### src/rtl/avr_spi_mstr_xfer_ctrl.sv
// ---------------------------------------------------------------------------
// avr_spi_mstr_xfer_ctrl
//
// Master-mode transfer sequencer of the AVR-compatible SPI core (core clock
// domain). A byte written to SPDR is shifted out on MOSI while MISO is shifted
// in. SCK is generated at the SPR/SPI2X rate with CPOL/CPHA timing. The block
// raises SPIF/WCOL/MODF set pulses for the status register logic. It is inert
// unless SPE=1 and MSTR=1; slave transfers live in the SCK-domain logic.
//
// Timing reference: the clock edge that accepts a write starts "cycle 0" of
// the transfer (first cycle with busy=1). SCK edge k (k=1..2*DATA_W) becomes
// visible in cycle k*H, and the one-cycle DONE state (spif_set) is cycle
// 2*DATA_W*H+1.
//
// Ports
//   clk       in   core clock
//   rst       in   asynchronous active-high reset
//   spe       in   SPCR.SPE
//   mstr      in   SPCR.MSTR
//   cpol      in   SPCR.CPOL, SCK idle level
//   cpha      in   SPCR.CPHA, 0 = sample on leading edge, 1 = on trailing edge
//   dord      in   SPCR.DORD, 1 = LSB first
//   spr       in   SPCR.SPR[1:0]
//   spi2x     in   SPSR.SPI2X
//   wr_stb    in   one-cycle SPDR write strobe
//   wr_data   in   byte to send
//   ss_b_i    in   synchronised SS pin; low while master is a mode fault
//   miso_i    in   synchronised MISO pin
//   sck_o     out  SCK pin drive
//   mosi_o    out  MOSI pin drive
//   busy      out  transfer in progress
//   rx_data   out  received byte, valid from the spif_set cycle onward
//   spif_set  out  one-cycle pulse: transfer complete
//   wcol_set  out  one-cycle pulse: write collision
//   modf_set  out  one-cycle pulse: mode fault
// ---------------------------------------------------------------------------
module avr_spi_mstr_xfer_ctrl #(
    parameter int DATA_W = 8,
    parameter int HCNT_W = 7
) (
    input  logic              clk,
    input  logic              rst,
    input  logic              spe,
    input  logic              mstr,
    input  logic              cpol,
    input  logic              cpha,
    input  logic              dord,
    input  logic [1:0]        spr,
    input  logic              spi2x,
    input  logic              wr_stb,
    input  logic [DATA_W-1:0] wr_data,
    input  logic              ss_b_i,
    input  logic              miso_i,
    output logic              sck_o,
    output logic              mosi_o,
    output logic              busy,
    output logic [DATA_W-1:0] rx_data,
    output logic              spif_set,
    output logic              wcol_set,
    output logic              modf_set
);

    // Edge counter must hold 0..2*DATA_W inclusive.
    localparam int ECNT_W = $clog2(2 * DATA_W + 1);
    localparam logic [ECNT_W-1:0] ECNT_ALL  = ECNT_W'(2 * DATA_W);
    // The last odd-numbered completed count: the edge after it is the final one.
    localparam logic [ECNT_W-1:0] ECNT_LAST = ECNT_W'(2 * DATA_W - 1);

    typedef enum logic [1:0] {
        ST_IDLE,
        ST_SHIFT,
        ST_DONE
    } state_t;

    state_t              state_reg;
    state_t              state_next;

    logic [HCNT_W-1:0]   hcnt_reg;     // core clocks elapsed in current half period
    logic [HCNT_W-1:0]   hlim_reg;     // half period minus one, latched at accept
    logic [ECNT_W-1:0]   ecnt_reg;     // SCK edges already generated
    logic [DATA_W-1:0]   tx_sr_reg;    // bits still to be driven
    logic [DATA_W-1:0]   rx_sr_reg;    // bits sampled so far
    logic                sck_reg;
    logic                mosi_reg;
    logic [DATA_W-1:0]   rx_data_reg;
    logic                wcol_reg;
    logic                modf_reg;

    logic                run_ok;
    logic                mode_fault;
    logic                accept;
    logic                half_done;
    logic                all_edges;
    logic                sck_edge;
    logic                next_edge_odd;
    logic                sample_stb;
    logic                drive_stb;

    // Half period minus one, indexed by {spi2x, spr}. H = D/2 with
    // D = 4,16,64,128 (spi2x=0) or 2,8,32,64 (spi2x=1).
    function automatic logic [HCNT_W-1:0] half_m1(input logic [2:0] sel);
        logic [HCNT_W-1:0] r;
        case (sel)
            3'b000:  r = HCNT_W'(1);
            3'b001:  r = HCNT_W'(7);
            3'b010:  r = HCNT_W'(31);
            3'b011:  r = HCNT_W'(63);
            3'b100:  r = HCNT_W'(0);
            3'b101:  r = HCNT_W'(3);
            3'b110:  r = HCNT_W'(15);
            default: r = HCNT_W'(31);
        endcase
        return r;
    endfunction

    // Bit that goes on the wire next.
    function automatic logic first_bit(input logic [DATA_W-1:0] v, input logic lsb_first);
        return lsb_first ? v[0] : v[DATA_W-1];
    endfunction

    // Discard the bit just driven.
    function automatic logic [DATA_W-1:0] tx_shift(input logic [DATA_W-1:0] v,
                                                   input logic lsb_first);
        return lsb_first ? (v >> 1) : (v << 1);
    endfunction

    // Insert a sampled bit so the first bit received lands in the first-bit position.
    function automatic logic [DATA_W-1:0] rx_insert(input logic [DATA_W-1:0] v,
                                                    input logic b,
                                                    input logic lsb_first);
        return lsb_first ? {b, v[DATA_W-1:1]} : {v[DATA_W-2:0], b};
    endfunction

    // ------------------------------------------------------------------
    // Control decode
    // ------------------------------------------------------------------
    always_comb begin
        run_ok        = spe & mstr & ss_b_i;
        mode_fault    = spe & mstr & ~ss_b_i;
        // DONE counts as not busy, so a write there starts the next byte.
        accept        = wr_stb & run_ok & (state_reg != ST_SHIFT);
        half_done     = (hcnt_reg == hlim_reg);
        all_edges     = (ecnt_reg == ECNT_ALL);
        sck_edge      = (state_reg == ST_SHIFT) & run_ok & ~all_edges & half_done;
        // ecnt_reg counts completed edges, so the edge about to happen is
        // odd when ecnt_reg is even.
        next_edge_odd = ~ecnt_reg[0];
        sample_stb    = sck_edge & (cpha ? ~next_edge_odd : next_edge_odd);
        // cpha=0 drives the first bit at accept, then on even edges except the
        // final one; cpha=1 drives on every odd edge.
        drive_stb     = sck_edge & (cpha ? next_edge_odd
                                         : (~next_edge_odd & (ecnt_reg != ECNT_LAST)));
    end

    // ------------------------------------------------------------------
    // FSM
    // ------------------------------------------------------------------
    always_ff @(posedge clk or posedge rst) begin
        if (rst) begin
            state_reg <= ST_IDLE;
        end else begin
            state_reg <= state_next;
        end
    end

    always_comb begin
        state_next = state_reg;
        case (state_reg)
            ST_IDLE: begin
                if (accept) begin
                    state_next = ST_SHIFT;
                end
            end
            ST_SHIFT: begin
                // Loss of SPE/MSTR or a mode fault aborts silently to IDLE.
                if (!run_ok) begin
                    state_next = ST_IDLE;
                end else if (all_edges) begin
                    state_next = ST_DONE;
                end
            end
            ST_DONE: begin
                state_next = accept ? ST_SHIFT : ST_IDLE;
            end
            default: begin
                state_next = ST_IDLE;
            end
        endcase
    end

    // ------------------------------------------------------------------
    // Datapath
    // ------------------------------------------------------------------
    always_ff @(posedge clk or posedge rst) begin
        if (rst) begin
            hcnt_reg    <= '0;
            hlim_reg    <= '0;
            ecnt_reg    <= '0;
            tx_sr_reg   <= '0;
            rx_sr_reg   <= '0;
            sck_reg     <= 1'b0;
            mosi_reg    <= 1'b0;
            rx_data_reg <= '0;
            wcol_reg    <= 1'b0;
            modf_reg    <= 1'b0;
        end else begin
            // Collision only for a write that would otherwise be legal.
            wcol_reg <= wr_stb & run_ok & (state_reg == ST_SHIFT);
            modf_reg <= mode_fault;

            if (accept) begin
                hlim_reg  <= half_m1({spi2x, spr});
                hcnt_reg  <= '0;
                ecnt_reg  <= '0;
                rx_sr_reg <= '0;
                sck_reg   <= cpol;
                if (!cpha) begin
                    mosi_reg  <= first_bit(wr_data, dord);
                    tx_sr_reg <= tx_shift(wr_data, dord);
                end else begin
                    tx_sr_reg <= wr_data;
                end
            end else if ((state_reg == ST_SHIFT) && run_ok) begin
                if (!all_edges) begin
                    if (half_done) begin
                        hcnt_reg <= '0;
                        ecnt_reg <= ecnt_reg + 1'b1;
                        sck_reg  <= ~sck_reg;
                    end else begin
                        hcnt_reg <= hcnt_reg + 1'b1;
                    end
                end
                if (sample_stb) begin
                    rx_sr_reg <= rx_insert(rx_sr_reg, miso_i, dord);
                end
                if (drive_stb) begin
                    mosi_reg  <= first_bit(tx_sr_reg, dord);
                    tx_sr_reg <= tx_shift(tx_sr_reg, dord);
                end
                // Published on entry to DONE so it is valid with spif_set.
                if (all_edges) begin
                    rx_data_reg <= rx_sr_reg;
                end
            end else begin
                // Idle, DONE or abort: SCK parks at CPOL; MOSI holds its last bit.
                sck_reg <= cpol;
            end
        end
    end

    assign sck_o    = sck_reg;
    assign mosi_o   = mosi_reg;
    assign busy     = (state_reg == ST_SHIFT);
    assign rx_data  = rx_data_reg;
    assign spif_set = (state_reg == ST_DONE);
    assign wcol_set = wcol_reg;
    assign modf_set = modf_reg;

endmodule

### config.mk
export PLATFORM = asap7
export DESIGN_NAME = avr_spi_mstr_xfer_ctrl
export DESIGN_NICKNAME = d
export VERILOG_FILES = /design/src/rtl/avr_spi_mstr_xfer_ctrl.sv
export SDC_FILE = /design/constraint.sdc
export NUM_CORES = 1
export LEC_CHECK = 0
export BUFFER_PORTS_ARGS = -buffer_cell BUFx2_ASAP7_75t_R
export CORE_MARGIN = 2
export CORE_UTILIZATION = 60
export CORNER = BC
export CTS_CLUSTER_SIZE = 14
export DETAILED_ROUTE_END_ITERATION = 8
export PLACE_DENSITY_LB_ADDON = 0.12
export SLEW_MARGIN = 25
export SYNTH_ARGS = -nofsm -noshare
export SYNTH_HDL_FRONTEND = slang
export SYNTH_SLANG_ARGS = --single-unit
### constraint.sdc
# times in ps, capacitances in fF
create_clock -name clk -period 555 [get_ports clk]
set_input_delay 27.75 -clock clk [delete_from_list [all_inputs] [get_ports clk]]
set_output_delay 27.75 -clock clk [all_outputs]
set_load 10 [all_outputs]
==> results.json, run 1 <==
{
  "status": "complete, no violations",
  "cts_tree": "done",
  "crit_chain": "XOR2x2 > AOI21x1 > AND4x1 > AND3x2 > AO221x1",
  "num_io_pins": 35,
  "synth-simple-area-share_pct": 23.19,
  "cap_violations": 0,
  "wl_um": 795,
  "grt-ovfl-total": 0,
  "core_um2": 70.96,
  "cts.path.max_buffers": 2,
  "end_kind": "flip-flop",
  "grt_max_degree": 49,
  "multi_input_area_um2": 22.50,
  "cpLargestDelayFamily": "simple AND/OR/NAND/NOR gates",
  "max_stage_delay_ps": 65,
  "r2r_cells": 5,
  "crit_end": "tx_sr_reg[5]",
  "p_per_area_nw_per_um2": 5348,
  "die_area_um2": 157.8,
  "fin_crit_ps": 248.2,
  "crit_required_ps": 582,
  "cp_slowest_cell": "AND4x1",
  "yosysSeqAreaShare_pct": 41.35,
  "synthTopCellsByArea": "DFFASRHQNx1 41%, AO21x1 4.8%, OA21x2 4.4%, AND2x2 4.4%, INVx1 3.9%",
  "clk_latency_ps": 41,
  "skew_ps": 4.638,
  "hold_path.class": "input port to flip-flop",
  "io_buffers": 34,
  "fin_util_pct": 70.13,
  "drt_pass1_iterations": 4,
  "htree_num_levels": 2,
  "drtIter0Drc": 117,
  "synth_comb_area_leader": "compound AO/OA/AOI/OAI gates",
  "yosysWarnings": 1,
  "cellLeakagePower_nw": 25.00,
  "ant_nets": 0,
  "setup_viol": 0,
  "timing.rr.end": "tx_sr_reg[5]",
  "drv_slew": 0,
  "hpwlAfterDp_um": 592.9,
  "syn_to_final_growth_pct": 13.09,
  "p_total_mw": 0.2661,
  "drive_above_1_share_pct": 32.23,
  "fin_setup_tns_ps": 0,
  "viasPerCell": 6.759,
  "timing.hold.ws_ps": 4.797,
  "reg2reg_slack_ps": 307,
  "start_util_pct": 62.01,
  "drc": 0,
  "cp-start-kind": "flip-flop",
  "synth_adder_area_share_pct": 0,
  "maxSlewHeadroom_pct": 62.46,
  "synth-seq-cells": 48,
  "clock-sinks": 48,
  "tightestPinTransition_ps": 120.1,
  "die_w_um": 12.56,
  "die_y_um": 12.56,
  "ctsResizeCount": 0,
  "finalInstanceArea_um2": 49.76,
  "root_buffer": "BUFx2",
  "hold_viol": 0,
  "clk_pin_slew_ps": 31,
  "gp_congestion": 0.5554,
  "crit_type": "flip-flop to flip-flop",
  "post_dp_cell_area_um2": 48.87,
  "synthXorXnorAreaFrac_pct": 3.678,
  "rsz0062_at_grt": "false",
  "rr_startpoint": "hcnt_reg[2]",
  "cp_max_fo": 19,
  "yosys.area.top_type": "DFFASRHQNx1",
  "holdBufCountCts": 3,
  "routed-via-count": 3062,
  "syn-instance-count": 315,
  "ys_types": 38,
  "antennaDiodeCount": 0,
  "fp-row-count": 31,
  "crit_cells": 5,
  "fillers": 373,
  "cts_made_buffers": 5,
  "syn-cell-area_um2": 44.00,
  "fin_crit_sh_pct": 44.72,
  "arrival_ps": 275,
  "postCtsSetupRepairBufs": 0,
  "worst-path-buf-inv": 0,
  "max_freq_ghz": 4.029,
  "grt_pass1_vias": 2725,
  "grt_pass1_wl_mm": 1.309,
  "ir_drop_uv": 1558,
  "grt.total_usage_pct": 6.042,
  "synth.avg_cell_area_um2": 0.1397,
  "nets": 412,
  "synth_top_area_share_pct": 41.35,
  "regArea_um2": 18.20,
  "synth_compound_gate_area_share_pct": 24.25,
  "setup.worst_path.start": "hcnt_reg[2]",
  "wl_per_cell_um": 1.755
}
power by group:
group	leakage, nW	internal, mW	total, mW	switching, mW
Clock	0.489	0.0268	0.0659	0.0391
Combinational	19.4	0.0413	0.0800	0.0387
Sequential	5.10	0.105	0.120	0.0155
worst min-delay path by stage:
stage,start,endpoint,slack (ps),depth (start not counted)
floorplan,spe,modf_set,27,1
global placement,spe,modf_set,40,2
detailed placement,spe,modf_set,42,2
CTS,spr[1],hlim_reg[3],4,2
global route,spr[1],hlim_reg[3],2,2
finish,spr[1],hlim_reg[3],5,2
layer usage:
layer	vias up	share of wire [%]	track usage (%)	wire (µm)
M1	1196	-	-	-
M2	1690	40	14.72	319
M3	159	48	11.75	383
M4	17	9.6	1.717	76
M5	0	2.0	1.181	16
M6	0	0	0	0
M7	-	0	0	0
final cells by class:
| class | count | area share [%] |
|---|---|---|
| tap | 62 | 3.633 |
| multi-input combinational | 211 | 45.21 |
| sequential | 48 | 36.57 |
| timing repair buffer | 38 | 5.596 |
| clock buffer | 7 | 1.348 |
| inverter | 39 | 3.428 |
| tie | 48 | 4.219 |
metrics by stage:
| step | worst slack (ps) | instances |
|---|---|---|
| floorplan | 355.9 | 362 |
| finish | 306.8 | 453 |
| detailed placement | 312.4 | 443 |
| global route | 298.5 | 453 |
| CTS | 306.4 | 453 |
| global placement | 314.7 | 443 |
worst register-to-register path, stage delays in order, from the launching register on:
cell	delay, ps
DFFASRHQNx1	61
XOR2x2	30
AOI21x1	9
AND4x1	65
AND3x2	47
AO221x1	21
placed cells by master (no fill, tap or decap), drive strengths merged, types with 10 or more instances in the layout:
cell	n
TIEHI	48
AND4	10
OA211	13
NAND2	18
AOI21	11
INV	39
BUF	45
AND3	13
AO21	31
OA21	19
DFFASRHQN	48
NOR2	17
AND2	23
cells in the mapped netlist:
cell type and instances:
AO21x1 24, TIEHIx1 1, OR2x2 4, OA21x2 19
XOR2x2 5, AND2x2 22, BUFx3 3, AOI221x1 1
NOR3x1 1, AND3x4 1, NOR2x1 17, XNOR2x2 4
OAI21x1 6, AND5x2 1, INVx1 39, AO21x2 7
AO221x1 9, AND5x1 6, AOI22x1 1, OR5x1 1
AND4x1 10, BUFx4f 3, OR4x1 3, OA211x2 13
OR3x1 8, AND3x1 11, DFFASRHQNx1 48, AOI211x1 3
OR3x2 1, XOR2x1 1, NAND2x2 1, AOI21x1 11
BUFx2 7, AND2x4 1, AO31x2 1, AND3x2 1
BUFx6f 3, NAND2x1 17
kinds of logic (layout without fill, tap and decap cells):
| kind of cell | Yosys count | count (layout) |
|---|---|---|
| flops | 48 | 48 |
| simple gates | 106 | 106 |
| compound gates | 95 | 95 |
| buf+inv | 55 | 84 |
| other cells | 1 | 48 |
| xor+xnor | 10 | 10 |
Power figures use the tool's default switching activity.
==> run 2, diff against run 1 <==
Settings changed: CORE_UTILIZATION 60 to 59.
Clock period 555 ps to 250 ps, I/O delays scaled along.
==> run 2 against run 1 <==
Cell area grew 2.9%. Die area grew 1.1%. Flip-flop and latch count is the same. Clock-buffer cell count is the same. First-iteration DRC count shrank 1.7%. Power grew 130%. Worst setup slack lost 280 ps. Fmax grew 13%. Via count grew 4.2%. Global-route usage grew 0.37 points. Largest power group unchanged.
==> results.json, run 2 (synthesized netlist as in run 1, its figures left out) <==
{
  "die_area_um2": 159.6,
  "htree_num_levels": 2,
  "hold_viol": 0,
  "cp-start-kind": "flip-flop",
  "drv_slew": 0,
  "grt-ovfl-total": 0,
  "status": "complete, no violations",
  "drt_pass1_iterations": 4,
  "crit_required_ps": 279,
  "fin_util_pct": 71.72,
  "ir_drop_uv": 2958,
  "root_buffer": "BUFx2",
  "r2r_cells": 6,
  "crit_type": "flip-flop to flip-flop",
  "fillers": 387,
  "timing.rr.end": "rx_sr_reg[6]",
  "dp.cells": 450,
  "fp-row-count": 31,
  "cts_made_buffers": 5,
  "p_per_area_nw_per_um2": 11690,
  "cts.path.max_buffers": 2,
  "hold_path.class": "input port to flip-flop",
  "die_y_um": 12.64,
  "arrival_ps": 248,
  "hold_path_depth": 4,
  "dr_wl_m3_um": 389,
  "tightestPinTransition_ps": 90.05,
  "cp_max_fo": 13,
  "wl_m4_um": 83,
  "hpwlAfterDp_um": 607.6,
  "post_dp_cell_area_um2": 49.60,
  "max_freq_ghz": 4.572,
  "postCtsSetupRepairBufs": 0,
  "rr_startpoint": "hcnt_reg[4]",
  "layout_commonest_cell": "BUFx2",
  "drive_above_1_share_pct": 35.05,
  "m2_length_um": 336,
  "finalInstanceArea_um2": 51.22,
  "grt.total_usage_pct": 6.409,
  "nets": 429,
  "hold_end": "hlim_reg[2]",
  "fin_crit_sh_pct": 87.48,
  "cts_tree": "done",
  "die_w_um": 12.64,
  "grt_pass1_vias": 2832,
  "wl_um": 823,
  "stdcell_count": 470,
  "reg2reg_slack_ps": 31,
  "viasPerCell": 6.791,
  "clk_pin_slew_ps": 30,
  "grt_max_degree": 49,
  "grt_pass1_wl_mm": 1.394,
  "gp_congestion": 0.5644,
  "clock-sinks": 48,
  "maxSlewHeadroom_pct": 71.86,
  "syn_to_final_growth_pct": 16.40,
  "drc": 0,
  "fin_crit_ps": 218.7,
  "end_kind": "flip-flop",
  "core_um2": 71.41,
  "skew_ps": 4.382,
  "num_io_pins": 35,
  "cap_violations": 0,
  "fin_setup_tns_ps": 0,
  "layout_common_cells": "53 x BUFx2, 48 x DFFASRHQNx1, 48 x TIEHIx1",
  "clk_latency_ps": 41,
  "hp-start": "spi2x",
  "cellLeakagePower_nw": 26.41,
  "wl_per_cell_um": 1.751,
  "ant_nets": 0,
  "setup_viol": 0,
  "rsz0062_at_grt": "false",
  "io_buffers": 34,
  "drtIter0Drc": 115,
  "start_util_pct": 61.62,
  "antennaDiodeCount": 0,
  "routed-via-count": 3192
}
-- run 2: cell count changes in the layout (fill, tap and decap cells not counted) --
cell / before / now
BUFx2: 43 / 53
BUFx6f: 0 / 2
BUFx3: 1 / 6
-- run 2: stage by stage --
step	hold WS [ps]	worst slack (ps)	power [mW]
finish	4.000	31.29	0.5988
global route	1.598	26.76	0.6202
CTS	0.4277	33.64	0.5997
detailed placement	25.70	37.28	0.4530
global placement	25.95	40.73	0.4512
floorplan	11.29	50.86	0.4247
-- run 2: critical path: stages (launching register included) --
cell and delay, ps:
DFFASRHQNx1 53, INVx1 23, OA21x2 22, AND4x1 39
BUFx6f 23, AND5x1 29, AO21x2 13
-- run 2: how the worst max path moves through the flow --
stage,startpoint,endpoint,slack (ps)
floorplan,hcnt_reg[2],rx_sr_reg[1],51
global placement,hcnt_reg[4],ecnt_reg[4],41
detailed placement,hcnt_reg[0],ecnt_reg[4],37
CTS,hcnt_reg[0],ecnt_reg[4],34
global route,hcnt_reg[4],rx_sr_reg[2],27
finish,hcnt_reg[4],rx_sr_reg[6],31
-- run 2: layout make-up --
cell class              count  area [µm²]  share of cell area [%]
flip-flops and latches     48       18.20                   35.53
clock buffers               7      0.6707                   1.309
tie cells                  48       2.100                   4.099
repair buffers             55       4.243                   8.284
multi-input cells         211       22.50                   43.92
inverters                  39       1.706                   3.330
well taps                  62       1.808                   3.530
-- run 2: where the power goes --
part	switching (mW)	leakage, nW	total, mW	internal, mW
logic	0.0900	20.8	0.187	0.0973
registers	0.0319	5.10	0.264	0.232
clock network	0.0878	0.489	0.147	0.0595
-- run 2: per-layer routing --
metal | global-route usage [%] | part of all wire (%) | up-vias
M1 | - | - | 1230
M2 | 16.19 | 41 | 1744
M3 | 11.67 | 47 | 201
M4 | 1.913 | 10 | 17
M5 | 1.558 | 1.6 | 0
M6 | 0 | 0 | 0
M7 | 0 | 0 | -
-- run 2: timing repair --
action                                  in CTS  in global routing
hold endpoints to repair                    53                  8
hold buffers                                12                  1
resized for setup                            0                  0
endpoints found under the setup margin       0                  0
==> run 3, diff against run 2 <==
Settings changed: REMOVE_ABC_BUFFERS set to 1.
==> run 3 against run 2 <==
Sequential share of layout area about the same. Sequential power about the same. Cell count unchanged. Die area unchanged. Critical path depth unchanged. Global-route usage about the same. Critical path type unchanged. Critical endpoint unchanged.
==> results.json, run 3 (synthesized netlist as in run 1, its figures left out) <==
{
  "post_dp_cell_area_um2": 49.51,
  "core_um2": 71.41,
  "rsz0062_at_grt": "false",
  "crit_required_ps": 280,
  "cts_tree": "done",
  "clk_pin_slew_ps": 34,
  "fillers": 407,
  "hold_viol": 0,
  "wl_per_cell_um": 1.779,
  "wl_um": 836,
  "max_stage_delay_ps": 54,
  "grt_pass1_wl_mm": 1.392,
  "die_y_um": 12.64,
  "status": "complete, no violations",
  "p_per_area_nw_per_um2": 11750,
  "fin_crit_sh_pct": 90.42,
  "root_buffer": "BUFx2",
  "ir_drop_uv": 3743,
  "io_buffers": 34,
  "fin_setup_tns_ps": 0,
  "fp-row-count": 31,
  "ant_nets": 0,
  "timing.hold.ws_ps": 2.479,
  "reg2reg_slack_ps": 24,
  "crit_end": "rx_sr_reg[6]",
  "fin_util_pct": 71.66,
  "setup.worst_path.start": "hcnt_reg[4]",
  "cts_made_buffers": 5,
  "regArea_um2": 18.20,
  "p_total_mw": 0.6013,
  "cp-start-kind": "flip-flop",
  "fin_crit_ps": 226.0,
  "end_kind": "flip-flop",
  "holdBufCountCts": 12,
  "grt_max_degree": 29,
  "viasPerCell": 6.845,
  "cellLeakagePower_nw": 26.29,
  "tightestPinTransition_ps": 132.6,
  "cp_slowest_cell": "DFFASRHQNx1",
  "maxSlewHeadroom_pct": 58.55,
  "skew_ps": 4.025,
  "drc": 0,
  "grt.total_usage_pct": 6.375,
  "drt_pass1_iterations": 3,
  "cap_violations": 0,
  "layout_common_cells": "52 x BUFx2, 48 x DFFASRHQNx1, 48 x TIEHIx1",
  "max_freq_ghz": 4.424,
  "setup_viol": 0,
  "cp_max_fo": 12,
  "rr_startpoint": "hcnt_reg[4]",
  "die_w_um": 12.64,
  "grt-ovfl-total": 0,
  "nets": 428,
  "die_area_um2": 159.6,
  "gp_congestion": 0.5593,
  "htree_num_levels": 2,
  "syn_to_final_growth_pct": 16.30,
  "clk_latency_ps": 42,
  "start_util_pct": 61.62,
  "grt_pass1_vias": 2961,
  "crit_chain": "INVx1 > OA21x2 > AND4x1 > BUFx6f > AND5x1 > AO21x2",
  "r2r_cells": 6,
  "num_io_pins": 35,
  "finalInstanceArea_um2": 51.18,
  "hpwlAfterDp_um": 609.3,
  "drtIter0Drc": 141,
  "crit_type": "flip-flop to flip-flop",
  "drv_slew": 0,
  "ctsResizeCount": 0,
  "multi_input_area_um2": 22.50,
  "routed-via-count": 3217,
  "cts.path.max_buffers": 2,
  "hold_path.class": "input port to flip-flop",
  "timing.rr.end": "rx_sr_reg[6]",
  "clock-sinks": 48,
  "layout_commonest_cell": "BUFx2",
  "drive_above_1_share_pct": 35.05,
  "antennaDiodeCount": 0,
  "arrival_ps": 256,
  "postCtsSetupRepairBufs": 0
}
==> run 3: cell count changes in the layout (fill, tap and decap cells not counted) <==
cell / delta
BUFx12: -1
BUFx2: -1
BUFx3: -1
BUFx8: +1
INVx4: +2
==> run 3: per-layer routing <==
metal	wire length (µm)	part of all wire [%]	vias to the layer above	GRT usage [%]
M7	0	0	-	0
M6	0	0	0	0
M5	22	2.6	0	1.508
M4	71	8.5	26	1.520
M3	412	49	168	12.38
M2	330	39	1794	15.58
M1	-	-	1229	-
==> run 3: critical path, delay by kind of cell (launching register included) <==
kind / cells / cell delay, ps
AND/OR/NAND/NOR: 2 / 73
AO/OA/AOI/OAI: 2 / 35
buffers and inverters: 2 / 48
flip-flops: 1 / 54
==> run 3: how the worst min path moves through the flow <==
stage / from / depth (start not counted) / endpoint / slack, ps
6_report: wr_data[6] / 3 / tx_sr_reg[6] / 2
2_1_floorplan: spe / 1 / modf_set / 11
4_1_cts: wr_data[5] / 3 / tx_sr_reg[5] / 1
3_3_place_gp: spe / 2 / modf_set / 26
3_5_place_dp: spe / 2 / modf_set / 27
5_1_grt: wr_data[6] / 3 / tx_sr_reg[6] / 1
==> run 3: final cells by class <==
class | instances | area share [%]
flip-flops and latches | 48 | 35.56
multi-input cells | 211 | 43.96
repair buffers | 54 | 8.120
clock buffers | 6 | 1.054
well taps | 62 | 3.533
tie cells | 48 | 4.103
inverters | 39 | 3.333
clock inverters | 2 | 0.3419
==> run 3: power breakdown <==
group          internal [mW]  switching [mW]
combinational         0.0971          0.0890
clock                 0.0511          0.0989
sequential             0.232          0.0327
total                  0.381           0.221
==> run 3: through the flow <==
step / worst slack [ps] / instances
final: 23.96 / 470
after global routing: 19.50 / 470
after floorplan: 24.42 / 346
after CTS: 27.25 / 469
after detailed placement: 31.71 / 449
after global placement: 35.50 / 449
